**config.mk**
```make
export PLATFORM = ihp-sg13g2
export DESIGN_NAME = neuron_fetch_ctrl
export DESIGN_NICKNAME = d
export VERILOG_FILES = /design/src/rtl/neuron_fetch_ctrl_pkg.sv /design/src/rtl/fc_addr_gen.sv /design/src/rtl/neuron_fetch_ctrl.sv
export SDC_FILE = /design/constraint.sdc
export NUM_CORES = 1
export LEC_CHECK = 0
export BUFFER_PORTS_ARGS = -buffer_cell sg13g2_buf_2
export CAP_MARGIN = 40
export CORE_ASPECT_RATIO = 1.5
export CORE_MARGIN = 24
export CORE_UTILIZATION = 40
export CTS_CLUSTER_DIAMETER = 200
export DETAILED_ROUTE_END_ITERATION = 8
export GPL_TIMING_DRIVEN = 1
export SKIP_LAST_GASP = 1
export SLEW_MARGIN = 20
export SYNTH_ARGS = -nofsm -noshare
export SYNTH_HDL_FRONTEND = slang
export SYNTH_HIERARCHICAL = 1
export SYNTH_SLANG_ARGS = --single-unit
```
**constraint.sdc**
```tcl
create_clock -name clk -period 2.1 [get_ports clk]
set_clock_uncertainty 0.15 [all_clocks]
set_input_delay 0.105 -clock clk [delete_from_list [all_inputs] [get_ports clk]]
set_output_delay 0.105 -clock clk [all_outputs]
set_load 0.02 [all_outputs]
```
**src/rtl/neuron_fetch_ctrl_pkg.sv**
```systemverilog
// Shared types for the neuron synapse fetch sequencer.
// State encodings, the default address width and enable levels.
package neuron_fetch_ctrl_pkg;

    localparam int FC_ADDR_WIDTH = 8;

    localparam logic ENABLE  = 1'b1;
    localparam logic DISABLE = 1'b0;

    typedef enum logic [1:0] {
        FC_IDLE  = 2'd0,
        FC_ISSUE = 2'd1,
        FC_DRAIN = 2'd2,
        FC_DONE  = 2'd3
    } fc_state_e;

endpackage

```
**src/rtl/fc_addr_gen.sv**
```systemverilog
// Base-load / increment address counter.
// Wraps modulo 2^W; used for both addresses and the beat count.
module fc_addr_gen #(
    parameter int W = 8
) (
    input  logic         clk,
    input  logic         reset,
    input  logic         load,
    input  logic         inc,
    input  logic [W-1:0] base,
    output logic [W-1:0] addr
);

    logic [W-1:0] addr_d;
    logic [W-1:0] addr_q;

    always_comb begin
        addr_d = addr_q;
        if (load) begin
            addr_d = base;
        end else if (inc) begin
            addr_d = addr_q + W'(1);
        end
    end

    always_ff @(posedge clk or negedge reset) begin
        if (!reset) begin
            addr_q <= '0;
        end else begin
            addr_q <= addr_d;
        end
    end

    assign addr = addr_q;

endmodule

```
**src/rtl/neuron_fetch_ctrl.sv**
```systemverilog
// Synapse fetch sequencer: issues N weight/input reads and flags
// the returned beats one cycle later for the DataFetch register stage.
module neuron_fetch_ctrl
    import neuron_fetch_ctrl_pkg::*;
#(
    parameter int ADDR_WIDTH = FC_ADDR_WIDTH
) (
    input  logic                  clk,
    input  logic                  reset,
    input  logic                  start,
    input  logic                  abort,
    input  logic                  stall,
    input  logic [ADDR_WIDTH-1:0] num_syn,
    input  logic [ADDR_WIDTH-1:0] w_base,
    input  logic [ADDR_WIDTH-1:0] i_base,
    output logic                  rd_en,
    output logic [ADDR_WIDTH-1:0] w_addr,
    output logic [ADDR_WIDTH-1:0] i_addr,
    output logic                  sel_rdy,
    output logic                  sel_last,
    output logic                  busy,
    output logic                  done
);

    fc_state_e state_d;
    fc_state_e state_q;

    logic [ADDR_WIDTH-1:0] n_d;
    logic [ADDR_WIDTH-1:0] n_q;
    logic [ADDR_WIDTH-1:0] cnt;
    logic                  load;
    logic                  last;
    logic                  sel_rdy_d;
    logic                  sel_rdy_q;
    logic                  sel_last_d;
    logic                  sel_last_q;

    assign load = (state_q == FC_IDLE) & start & ~abort
                & (num_syn != '0);
    assign last = (cnt == n_q - ADDR_WIDTH'(1));

    fc_addr_gen #(.W(ADDR_WIDTH)) u_w_addr (
        .clk   (clk),
        .reset (reset),
        .load  (load),
        .inc   (rd_en),
        .base  (w_base),
        .addr  (w_addr)
    );

    fc_addr_gen #(.W(ADDR_WIDTH)) u_i_addr (
        .clk   (clk),
        .reset (reset),
        .load  (load),
        .inc   (rd_en),
        .base  (i_base),
        .addr  (i_addr)
    );

    fc_addr_gen #(.W(ADDR_WIDTH)) u_cnt (
        .clk   (clk),
        .reset (reset),
        .load  (load),
        .inc   (rd_en),
        .base  ('0),
        .addr  (cnt)
    );

    always_ff @(posedge clk or negedge reset) begin
        if (!reset) begin
            state_q <= FC_IDLE;
        end else begin
            state_q <= state_d;
        end
    end

    always_comb begin
        state_d = state_q;
        if (abort) begin
            state_d = FC_IDLE;
        end else begin
            unique case (state_q)
                FC_IDLE: begin
                    if (start) begin
                        state_d = (num_syn == '0) ? FC_DONE : FC_ISSUE;
                    end
                end
                FC_ISSUE: begin
                    if (rd_en && last) begin
                        state_d = FC_DRAIN;
                    end
                end
                FC_DRAIN: state_d = FC_DONE;
                FC_DONE:  state_d = FC_IDLE;
                default:  state_d = FC_IDLE;
            endcase
        end
    end

    always_comb begin
        rd_en = DISABLE;
        if (state_q == FC_ISSUE && !stall && !abort) begin
            rd_en = ENABLE;
        end
        busy = (state_q != FC_IDLE);
        // An abort landing on the DONE cycle suppresses the pulse.
        done = (state_q == FC_DONE) & ~abort;
    end

    always_comb begin
        n_d        = load ? num_syn : n_q;
        sel_rdy_d  = rd_en;
        sel_last_d = rd_en & last;
    end

    always_ff @(posedge clk or negedge reset) begin
        if (!reset) begin
            n_q        <= '0;
            sel_rdy_q  <= DISABLE;
            sel_last_q <= DISABLE;
        end else begin
            n_q        <= n_d;
            sel_rdy_q  <= sel_rdy_d;
            sel_last_q <= sel_last_d;
        end
    end

    assign sel_rdy  = sel_rdy_q;
    assign sel_last = sel_last_q;

endmodule

```
==> results of run 1 <==
-- registers in the layout, indices dropped and copies added (netlist names) --
| register | flops |
|---|---|
| u_cnt/addr | 8 |
| n_q | 8 |
| state_q | 2 |
| u_w_addr/addr | 8 |
| sel_rdy | 1 |
| u_i_addr/addr | 8 |
| sel_last | 1 |
-- how the worst min path moves through the flow --
stage	to	start	cells past startpoint	slack [ns]
2_1_floorplan	state_q[1]$_DFFE_PN0P_	abort	1	0.008
3_3_place_gp	state_q[1]$_DFFE_PN0P_	abort	2	0.1
3_5_place_dp	state_q[1]$_DFFE_PN0P_	abort	2	0.10
4_1_cts	n_q[7]$_DFFE_PN0P_	n_q[7]$_DFFE_PN0P_	1	0.19
5_1_grt	n_q[7]$_DFFE_PN0P_	n_q[7]$_DFFE_PN0P_	1	0.20
6_report	n_q[7]$_DFFE_PN0P_	n_q[7]$_DFFE_PN0P_	1	0.19
-- synth_stat cells --
cell / instances / share of area [%]
nand2_1: 30 / 5.8
dfrbpq_1: 36 / 47
nand2b_1: 4 / 0.97
inv_1: 2 / 0.29
xnor2_1: 6 / 2.3
tielo: 1 / 0.19
or2_1: 1 / 0.24
mux2_1: 9 / 4.4
o21ai_1: 24 / 5.8
a22oi_1: 3 / 0.87
nand3b_1: 1 / 0.34
a21o_1: 3 / 1.0
nor2_1: 9 / 1.8
and3_1: 1 / 0.34
nor4_2: 1 / 0.58
nor3_1: 2 / 0.49
nor2b_1: 20 / 4.9
a21oi_1: 1 / 0.24
nor4_1: 3 / 0.88
nand4_1: 8 / 2.3
xor2_1: 13 / 5.1
nand3_1: 19 / 4.6
nor3_2: 1 / 0.44
mux2_2: 3 / 1.6
buf_2: 10 / 2.4
or4_1: 12 / 4.7
-- layout by cell type, fill, tap and decap left out, drive strengths merged --
cell and instances:
nand3b 1, or4 12, nand2 30, dfrbpq 36, a21o 3, mux2 12
dlygate4sd3 28, nor4 4, nor3 3, a21oi 1, buf 81, xnor2 6
nor2 9, o21ai 24, xor2 13, a22oi 3, nand4 8, or2 1
tielo 8, nand2b 4, nand3 19, and3 1, nor2b 20, inv 6
-- cell type report --
cell class | count | area (µm²)
Clock buffer | 9 | 131
Clock inverter | 4 | 21.8
Multi-Input combinational cell | 174 | 1850
Sequential cell | 36 | 1760
Fill cell | 500 | 4020
Tie cell | 8 | 58.1
Timing Repair Buffer | 100 | 1070
Inverter | 2 | 10.9
-- stage by stage --
stage	instance area, µm²	utilization [%]	power, mW	cells	hold slack [ns]
after global placement	4300	48.2	1.67	292	0.0992
after CTS	4910	55.0	2.04	333	0.190
after floorplan	3780	-	1.52	230	0.00772
after detailed placement	4300	48.2	1.68	292	0.104
final	4910	55.0	2.02	333	0.185
after global routing	4910	55.0	2.14	333	0.199
-- metal layers --
metal   routed length (µm)  global-route usage, %  up-vias
Metal5                   0                      0        -
Metal4                  67                      0        0
Metal3                2910                   7.32       22
Metal2                4530                   14.2      794
Metal1                   -                      -     1033
-- where the power goes --
part	internal [mW]	switching [mW]	total, mW
clock network	0.162	0.158	0.321
logic	0.256	0.209	0.465
registers	1.12	0.122	1.24
-- worst reg2reg max path, stage delays in order, from the launching register on --
cell	delay (ns)
dfrbpq_1	0.21
nand2b_1	0.11
nor3_2	0.28
nand3_1	0.32
buf_1	0.16
or4_1	0.19
nand3_1	0.04
-- repair_timing --
item	4_1_cts	5_1_grt
endpoints found under the hold margin	31	0
resized for setup	0	0
hold buffers	28	0
-- cell families after synthesis --
group,after synthesis,share of synthesized area (%)
compound gates,31,7.98
xor+xnor,19,7.40
buf+inv,12,2.73
flops,36,47.3
mux,12,5.99
other cells,1,0.195
simple gates,112,28.4
==> results.txt, run 1 <==
Residual DRC count: 0
PD cells: 412 nW/µm²
Leakage: 284 nW
Clock Latency Late Sink: 0.23 ns
Synth warn: 6
FF+latch count, synth: 36
Number of max-slew violations in the final report: 0
Crit path to: u_w_addr/addr[5]$_DFFE_PN0P_
Crit path cell chain: dlygate4sd3_1 -> buf_2 -> nand2b_1 -> nor3_2 -> nand3_1 -> buf_1 -> or4_1 -> nand3_1
Post-DP HPWL: 5700 µm
Vias: 1849
Site Rows: 30
Worst slack, placed: 0.482 ns
Initial core utilization: 41.7%
Req. time, crit path: 2.06 ns
Antenna Violating Nets Remaining: 0
Critical path's most frequent cell: nand3_1
Pins over their fanout limit: 0
Total GRT Usage: 5.20%
Via-to-Cell Ratio: 5.55
Min cycle time layout: 1.72 ns
Type of destination of the critical path: flip-flop
Die footprint: 21100 µm²
Crit path arrival time: 1.68 ns
Ratio of cells with drive above 1 in the final layout: 19.2%
Kind of critical path: in -> reg
Worst R2R Path Depth: 6
Post-synthesis cell area: 3730 µm²
Reg2reg start: state_q[0]$_DFFE_PN0P_
Seq/Total Area, Yosys: 47.3%
Total congestion overflow: 0
Vias in the first global route: 1907
First-pass GRT wire length: 12200 µm
Max-Cap Viols: 0
CP startpoint kind: input port
Slew at the pin closest to its max-slew limit: 0.316 ns
Routability-driven placement congestion ratio: 0.508
Largest net degree at the start of global routing: 9
Worst min-delay path class: reg -> reg
Post-synth cell types: 26
CP peak stage delay: 0.36 ns
CP Depth: 8
Die height: 166 µm
Well-Tap Cells: 0
CTS Buf Count: 9
Std-Cell Core Area: 8930 µm²
Launch point of the worst path: abort
Nets: 360
RSZ-0062 raised after global routing: false
Initial antenna violation count: 0
TNS Setup: 0 ns
First drt pass iteration count: 4
# clock sinks: 36
Post-Syn Area per Cell: 16.7 µm²
Ant diodes: 0
Buf/Inv on CP: 3
CTS clock-pin slew for the worst setup and hold paths: 0.04 ns
Number of H-tree levels: 3
Die W: 127 µm
Max Fanout on Critical Path: 8
Cell family with most CP delay: simple AND/OR/NAND/NOR gates
CP max-delay cell: dlygate4sd3_1
IO Count: 50
CTS tree: built
Worst vdd ir: 2330 µV
Root Buffer: buf_4
Fin crit share: 81.7%
WL per Instance: 22.5 µm
Final hold violations: 0
DRT iter0 DRCs: 79
Post-synthesis cell count: 223
I/O Buffers: 49
Layout area overhead: 31.7%
Overall routed net length: 7510 µm
Clk buf depth: 2
Setup ws final: 0.384 ns
Fmax: 0.583 GHz
Reg-to-reg critical path endpoint: u_w_addr/addr[5]$_DFFE_PN0P_
FF-to-FF setup slack: 0.52 ns
Outcome: complete, no violations
# setup viols final: 0
Post-CTS Setup Bufs: 0
Slew HR: 87.4%
Power figures use the tool's default switching activity.
==> run 2, diff against run 1 <==
Clock period 2.1 ns to 1.47 ns, I/O delays scaled along.
==> results.txt, run 2 (same netlist as run 1, synthesis figures left out) <==
Pins over their fanout limit: 0 (unchanged)
Slew at the pin closest to its max-slew limit: 0.285 ns (-0.0310 ns)
Ratio of cells with drive above 1 in the final layout: 21.4% (+2.1 points)
Antenna Violating Nets Remaining: 0 (unchanged)
Residual DRC count: 0 (unchanged)
Die W: 127 µm (unchanged)
Well-Tap Cells: 0 (unchanged)
Initial core utilization: 41.7% (unchanged)
Max Fanout on Critical Path: 8 (unchanged)
Metal4 routed WL: 102 µm (+52%)
Number of H-tree levels: 3 (unchanged)
First-pass GRT wire length: 12400 µm (+1.7%)
Vias in the first global route: 1937 (+1.6%)
Req. time, crit path: 1.43 ns (-0.63 ns)
Kind of critical path: reg -> reg
# setup viols final: 0 (unchanged)
Placed cell area: 4360 µm² (+1.4%)
Nets: 364 (+1.1%)
Ant diodes: 0 (unchanged)
Fmax: 0.735 GHz
Layout area overhead: 33.7%
TNS Setup: 0 ns (unchanged)
WL per Instance: 22.9 µm (+1.4%)
Die height: 166 µm (unchanged)
CTS clock-pin slew for the worst setup and hold paths: 0.04 ns (about the same)
Root Buffer: buf_4
Final hold violations: 0 (unchanged)
Reg-to-reg critical path endpoint: u_w_addr/addr[7]$_DFFE_PN0P_
Total GRT Usage: 5.33% (+0.13 points)
Site Rows: 30 (unchanged)
Worst min-delay path class: in -> reg
Leakage: 271 nW (-4.4%)
Routability-driven placement congestion ratio: 0.510 (+0.41%)
Clock Latency Late Sink: 0.23 ns (about the same)
Type of destination of the critical path: flip-flop
Worst slack, placed: 0.0698 ns (-0.413 ns)
PD cells: 580 nW/µm² (+41%)
Final Non-Filler Cells: 337 (+1.2%)
Worst vdd ir: 3300 µV (+42%)
Commonest non-fill, non-tap cell in the layout: buf_2
# clock sinks: 36 (unchanged)
CTS Buf Count: 9 (unchanged)
RSZ-0062 raised after global routing: false
Number of max-slew violations in the final report: 0 (unchanged)
CP startpoint kind: flip-flop
Overall Power: 2.89 mW (+43%)
Wl on Metal2: 4670 µm (+3.3%)
Clk buf depth: 2 (unchanged)
DRT iter0 DRCs: 83 (+5.1%)
Die footprint: 21100 µm² (unchanged)
Std-Cell Core Area: 8930 µm² (unchanged)
Fin crit share: 92.5%
Slew HR: 88.6% (+1.2 points)
Initial antenna violation count: 0 (unchanged)
Setup ws final: 0.110 ns (-0.274 ns)
IO Count: 50 (unchanged)
Worst R2R Path Depth: 7 (+1)
Max-Cap Viols: 0 (unchanged)
Via-to-Cell Ratio: 5.37 (-3.2%)
Total congestion overflow: 0 (unchanged)
Outcome: complete, no violations
Post-DP HPWL: 5760 µm (+1.1%)
Post-layout instance area: 4980 µm² (+1.5%)
Overall routed net length: 7700 µm (+2.6%)
Launch point of the worst path: state_q[0]$_DFFE_PN0P_
Min cycle time layout: 1.36 ns
Vias: 1811 (-2.1%)
Crit path arrival time: 1.32 ns (-0.36 ns)
CTS tree: built
Most frequent cells in the layout: 52 x buf_2, 36 x dfrbpq_1, 30 x nand2_1
First drt pass iteration count: 4 (unchanged)
I/O Buffers: 49 (unchanged)
Largest net degree at the start of global routing: 9 (unchanged)
Crit path to: u_w_addr/addr[7]$_DFFE_PN0P_
Placed cell count: 296 (+1.4%)
FF-to-FF setup slack: 0.11 ns (-0.41 ns)
WL Metal3: 2930 µm (+0.45%)
Reg2reg start: state_q[0]$_DFFE_PN0P_
run 2: cell count changes in the layout (fill, tap and decap cells not counted):
cell	delta
buf_4	+3
buf_2	+2
buf_1	-1
buf_8	+1
dlygate4sd3_1	-1
inv_1	-1
inv_2	+1
nor4_1	-1
nor4_2	+1
run 2: metrics by stage:
stage          util (%)  hold WS, ns
3_3_place_gp       48.9       0.0658
3_5_place_dp       48.9       0.0635
4_1_cts            55.5       0.0268
6_report           55.8       0.0177
5_1_grt            55.8       0.0152
2_1_floorplan         -      -0.0238
run 2: cell type report:
type / instances / area [µm²]
Timing Repair Buffer: 104 / 1130
Sequential cell: 36 / 1760
Fill cell: 532 / 3940
Clock inverter: 4 / 21.8
Clock buffer: 9 / 131
Multi-Input combinational cell: 174 / 1870
Inverter: 2 / 12.7
Tie cell: 8 / 58.1
run 2: timing repair:
action | 4_1_cts | 5_1_grt
setup buffers | 0 | 1
endpoints found under the setup margin | 0 | 21
endpoints found under the hold margin | 28 | 0
gates resized for setup | 0 | 5
hold buffers | 27 | 0
run 2: worst min path at each step:
stage          start                endpoint  slack, ns  cells after the start
2_1_floorplan  abort  state_q[1]$_DFFE_PN0P_      -0.02                      1
6_report       stall       sel_rdy$_DFF_PN0_       0.02                      4
4_1_cts        abort  state_q[0]$_DFFE_PN0P_       0.03                      4
5_1_grt        stall       sel_rdy$_DFF_PN0_       0.02                      4
3_5_place_dp   abort  state_q[1]$_DFFE_PN0P_       0.06                      2
3_3_place_gp   abort  state_q[1]$_DFFE_PN0P_       0.07                      2
run 2: worst max-delay path, stage by stage, from the launching register on:
cell and delay, ns:
dfrbpq_1 0.21, nand2b_1 0.11, nor3_2 0.14, buf_8 0.12
nand3_1 0.13, buf_4 0.13, or4_1 0.20, nand3_1 0.05
run 2: metal layers:
layer | part of all wire, % | global-route usage, % | vias up
Metal1 | - | - | 1035
Metal2 | 61 | 14.6 | 757
Metal4 | 1.3 | 0 | 0
Metal5 | 0 | 0 | -
Metal3 | 38 | 7.44 | 19
run 2: power by group:
part / switching, mW / internal [mW]
clock: 0.226 / 0.232
combinational: 0.299 / 0.370
sequential: 0.171 / 1.59
==> run 3, diff against run 2 <==
--- a/config.mk
+++ b/config.mk
@@ -16,3 +16,2 @@
 export SKIP_LAST_GASP = 1
-export SLEW_MARGIN = 20
 export SYNTH_ARGS = -nofsm -noshare
==> constraint.sdc (replaced) <==
create_clock -name clk -period 1.47 [get_ports clk]
set_clock_uncertainty 0.15 [all_clocks]
set_input_delay 0.294 -clock clk [delete_from_list [all_inputs] [get_ports clk]]
set_output_delay 0.294 -clock clk [all_outputs]
set_load 0.02 [all_outputs]
==> results.txt, run 3 (same netlist as run 1, synthesis figures left out) <==
Initial core utilization: 41.7% (unchanged)
Type of destination of the critical path: flip-flop
Die footprint: 21100 µm² (unchanged)
Ant diodes: 0 (unchanged)
CP max-delay cell: nor4_1
First-pass GRT wire length: 11900 µm (-3.6%)
Slew HR: 89.6% (+0.94 points)
Wl on Metal2: 4450 µm (-4.8%)
Vias: 1820 (+0.50%)
Ratio of cells with drive above 1 in the final layout: 23.5% (+2.1 points)
IO Count: 50 (unchanged)
Req. time, crit path: 1.43 ns (about the same)
Total congestion overflow: 0 (unchanged)
Layout area overhead: 25.3%
Final hold violations: 0 (unchanged)
Clock Latency Late Sink: 0.23 ns (about the same)
Fmax: 0.749 GHz (+1.8%)
Setup ws final: 0.134 ns (+0.0244 ns)
Critical path's most frequent cell: buf_2
Via-to-Cell Ratio: 5.62 (+4.5%)
RSZ-0062 raised after global routing: false
Initial antenna violation count: 0 (unchanged)
CTS clock-pin slew for the worst setup and hold paths: 0.04 ns (about the same)
WL Metal3: 2840 µm (-2.9%)
Min cycle time layout: 1.34 ns (-0.0244 ns)
Reg2reg start: state_q[0]$_DFFE_PN0P_
Outcome: complete, no violations
Crit path arrival time: 1.30 ns (-0.02 ns)
Antenna Violating Nets Remaining: 0 (unchanged)
CTS resizes: 0 (unchanged)
Kind of critical path: in -> reg
Vias in the first global route: 1849 (-4.5%)
Overall Power: 2.88 mW (-0.47%)
Max-Cap Viols: 0 (unchanged)
Fin crit share: 90.9% (-1.7 points)
Number of max-slew violations in the final report: 0 (unchanged)
Clk buf depth: 2 (unchanged)
Post-DP HPWL: 5930 µm (+2.8%)
DRT iter0 DRCs: 124 (+49%)
Final hold slack: 0.0776 ns (+0.0599 ns)
Total GRT Usage: 5.15% (-0.19 points)
Final core utilization: 52.3% (-3.5 points)
Nets: 351 (-3.6%)
Std-Cell Core Area: 8930 µm² (unchanged)
Commonest non-fill, non-tap cell in the layout: buf_2
PD cells: 617 nW/µm² (+6.3%)
Residual DRC count: 0 (unchanged)
# setup viols final: 0 (unchanged)
Die W: 127 µm (unchanged)
CP startpoint kind: input port
Most frequent cells in the layout: 55 x buf_2, 36 x dfrbpq_1, 30 x nand2_1
# hold bufs at CTS: 0 (-100%)
Pins over their fanout limit: 0 (unchanged)
Root Buffer: buf_4
Largest net degree at the start of global routing: 9 (unchanged)
Routability-driven placement congestion ratio: 0.512 (+0.47%)
CTS tree: built
Worst vdd ir: 8910 µV (+170%)
Overall routed net length: 7390 µm (-4.1%)
Leakage: 290 nW (+6.8%)
Site Rows: 30 (unchanged)
Well-Tap Cells: 0 (unchanged)
WL per Instance: 22.8 µm (-0.21%)
First drt pass iteration count: 4 (unchanged)
Max Fanout on Critical Path: 5 (-3)
Crit path cell chain: buf_2 -> nor4_1 -> nand2_1 -> nand3b_1 -> inv_1 -> buf_2 -> buf_1 -> or4_1 -> nand3_1
CTS Buf Count: 9 (unchanged)
Slew at the pin closest to its max-slew limit: 0.262 ns (-0.0236 ns)
CP peak stage delay: 0.26 ns (+0.05 ns)
Die height: 166 µm (unchanged)
# clock sinks: 36 (unchanged)
Hold path startpoint: i_base[3]
Post-CTS Setup Bufs: 0 (unchanged)
Metal4 routed WL: 97 µm (-4.9%)
Launch point of the worst path: num_syn[2]
Number of H-tree levels: 3 (unchanged)
Worst slack, placed: -0.124 ns (-0.194 ns)
Fillers: 527 (-0.94%)
Worst min-delay path class: in -> reg
I/O Buffers: 49 (unchanged)
==> run 3: worst paths after layout <==
kind | cells past startpoint | slack [ns] | endpoint
worst max-delay path | 9 | 0.13 | u_w_addr/addr[4]$_DFFE_PN0P_
worst min-delay path | 3 | 0.08 | u_i_addr/addr[3]$_DFFE_PN0P_
worst max register to register | 8 | 0.14 | u_w_addr/addr[5]$_DFFE_PN0P_
worst min register to register | 1 | 0.18 | n_q[7]$_DFFE_PN0P_
max in group asynchronous | 2 | 0.70 | u_i_addr/addr[0]$_DFFE_PN0P_
min in group asynchronous | 1 | 0.15 | u_w_addr/addr[6]$_DFFE_PN0P_
==> run 3: per-stage QoR <==
step / TNS [ns] / cell area (µm²) / instances
6_report: 0 / 4670 / 324
5_1_grt: 0 / 4670 / 324
4_1_cts: 0 / 4670 / 324
3_5_place_dp: -2.36 / 4520 / 311
3_3_place_gp: -2.34 / 4520 / 311
2_1_floorplan: -0.910 / 3780 / 230
==> run 3: power breakdown <==
group / total [mW] / switching [mW] / internal [mW]
sequential: 1.75 / 0.160 / 1.59
clock: 0.469 / 0.237 / 0.232
combinational: 0.657 / 0.309 / 0.348
==> run 3: cell type report <==
| class | instances | area [µm²] | share of cell area (%) |
|---|---|---|---|
| Sequential cell | 36 | 1760 | 37.8 |
| Multi-Input combinational cell | 174 | 1850 | 39.7 |
| Clock buffer | 9 | 131 | 2.80 |
| Inverter | 2 | 10.9 | 0.233 |
| Tie cell | 8 | 58.1 | 1.24 |
| Clock inverter | 4 | 21.8 | 0.466 |
| Timing Repair Buffer | 91 | 829 | 17.8 |
==> run 3: worst max-delay path: cells and delay by family <==
family / cells / cell delay [ns]
buf+inv: 4 / 0.33
simple gates: 5 / 0.68
==> run 3: routing by layer <==
layer   part of all wire [%]  GRT usage, %
Metal5                     0             0
Metal2                    60          14.5
Metal3                    38          6.86
Metal4                   1.3             0
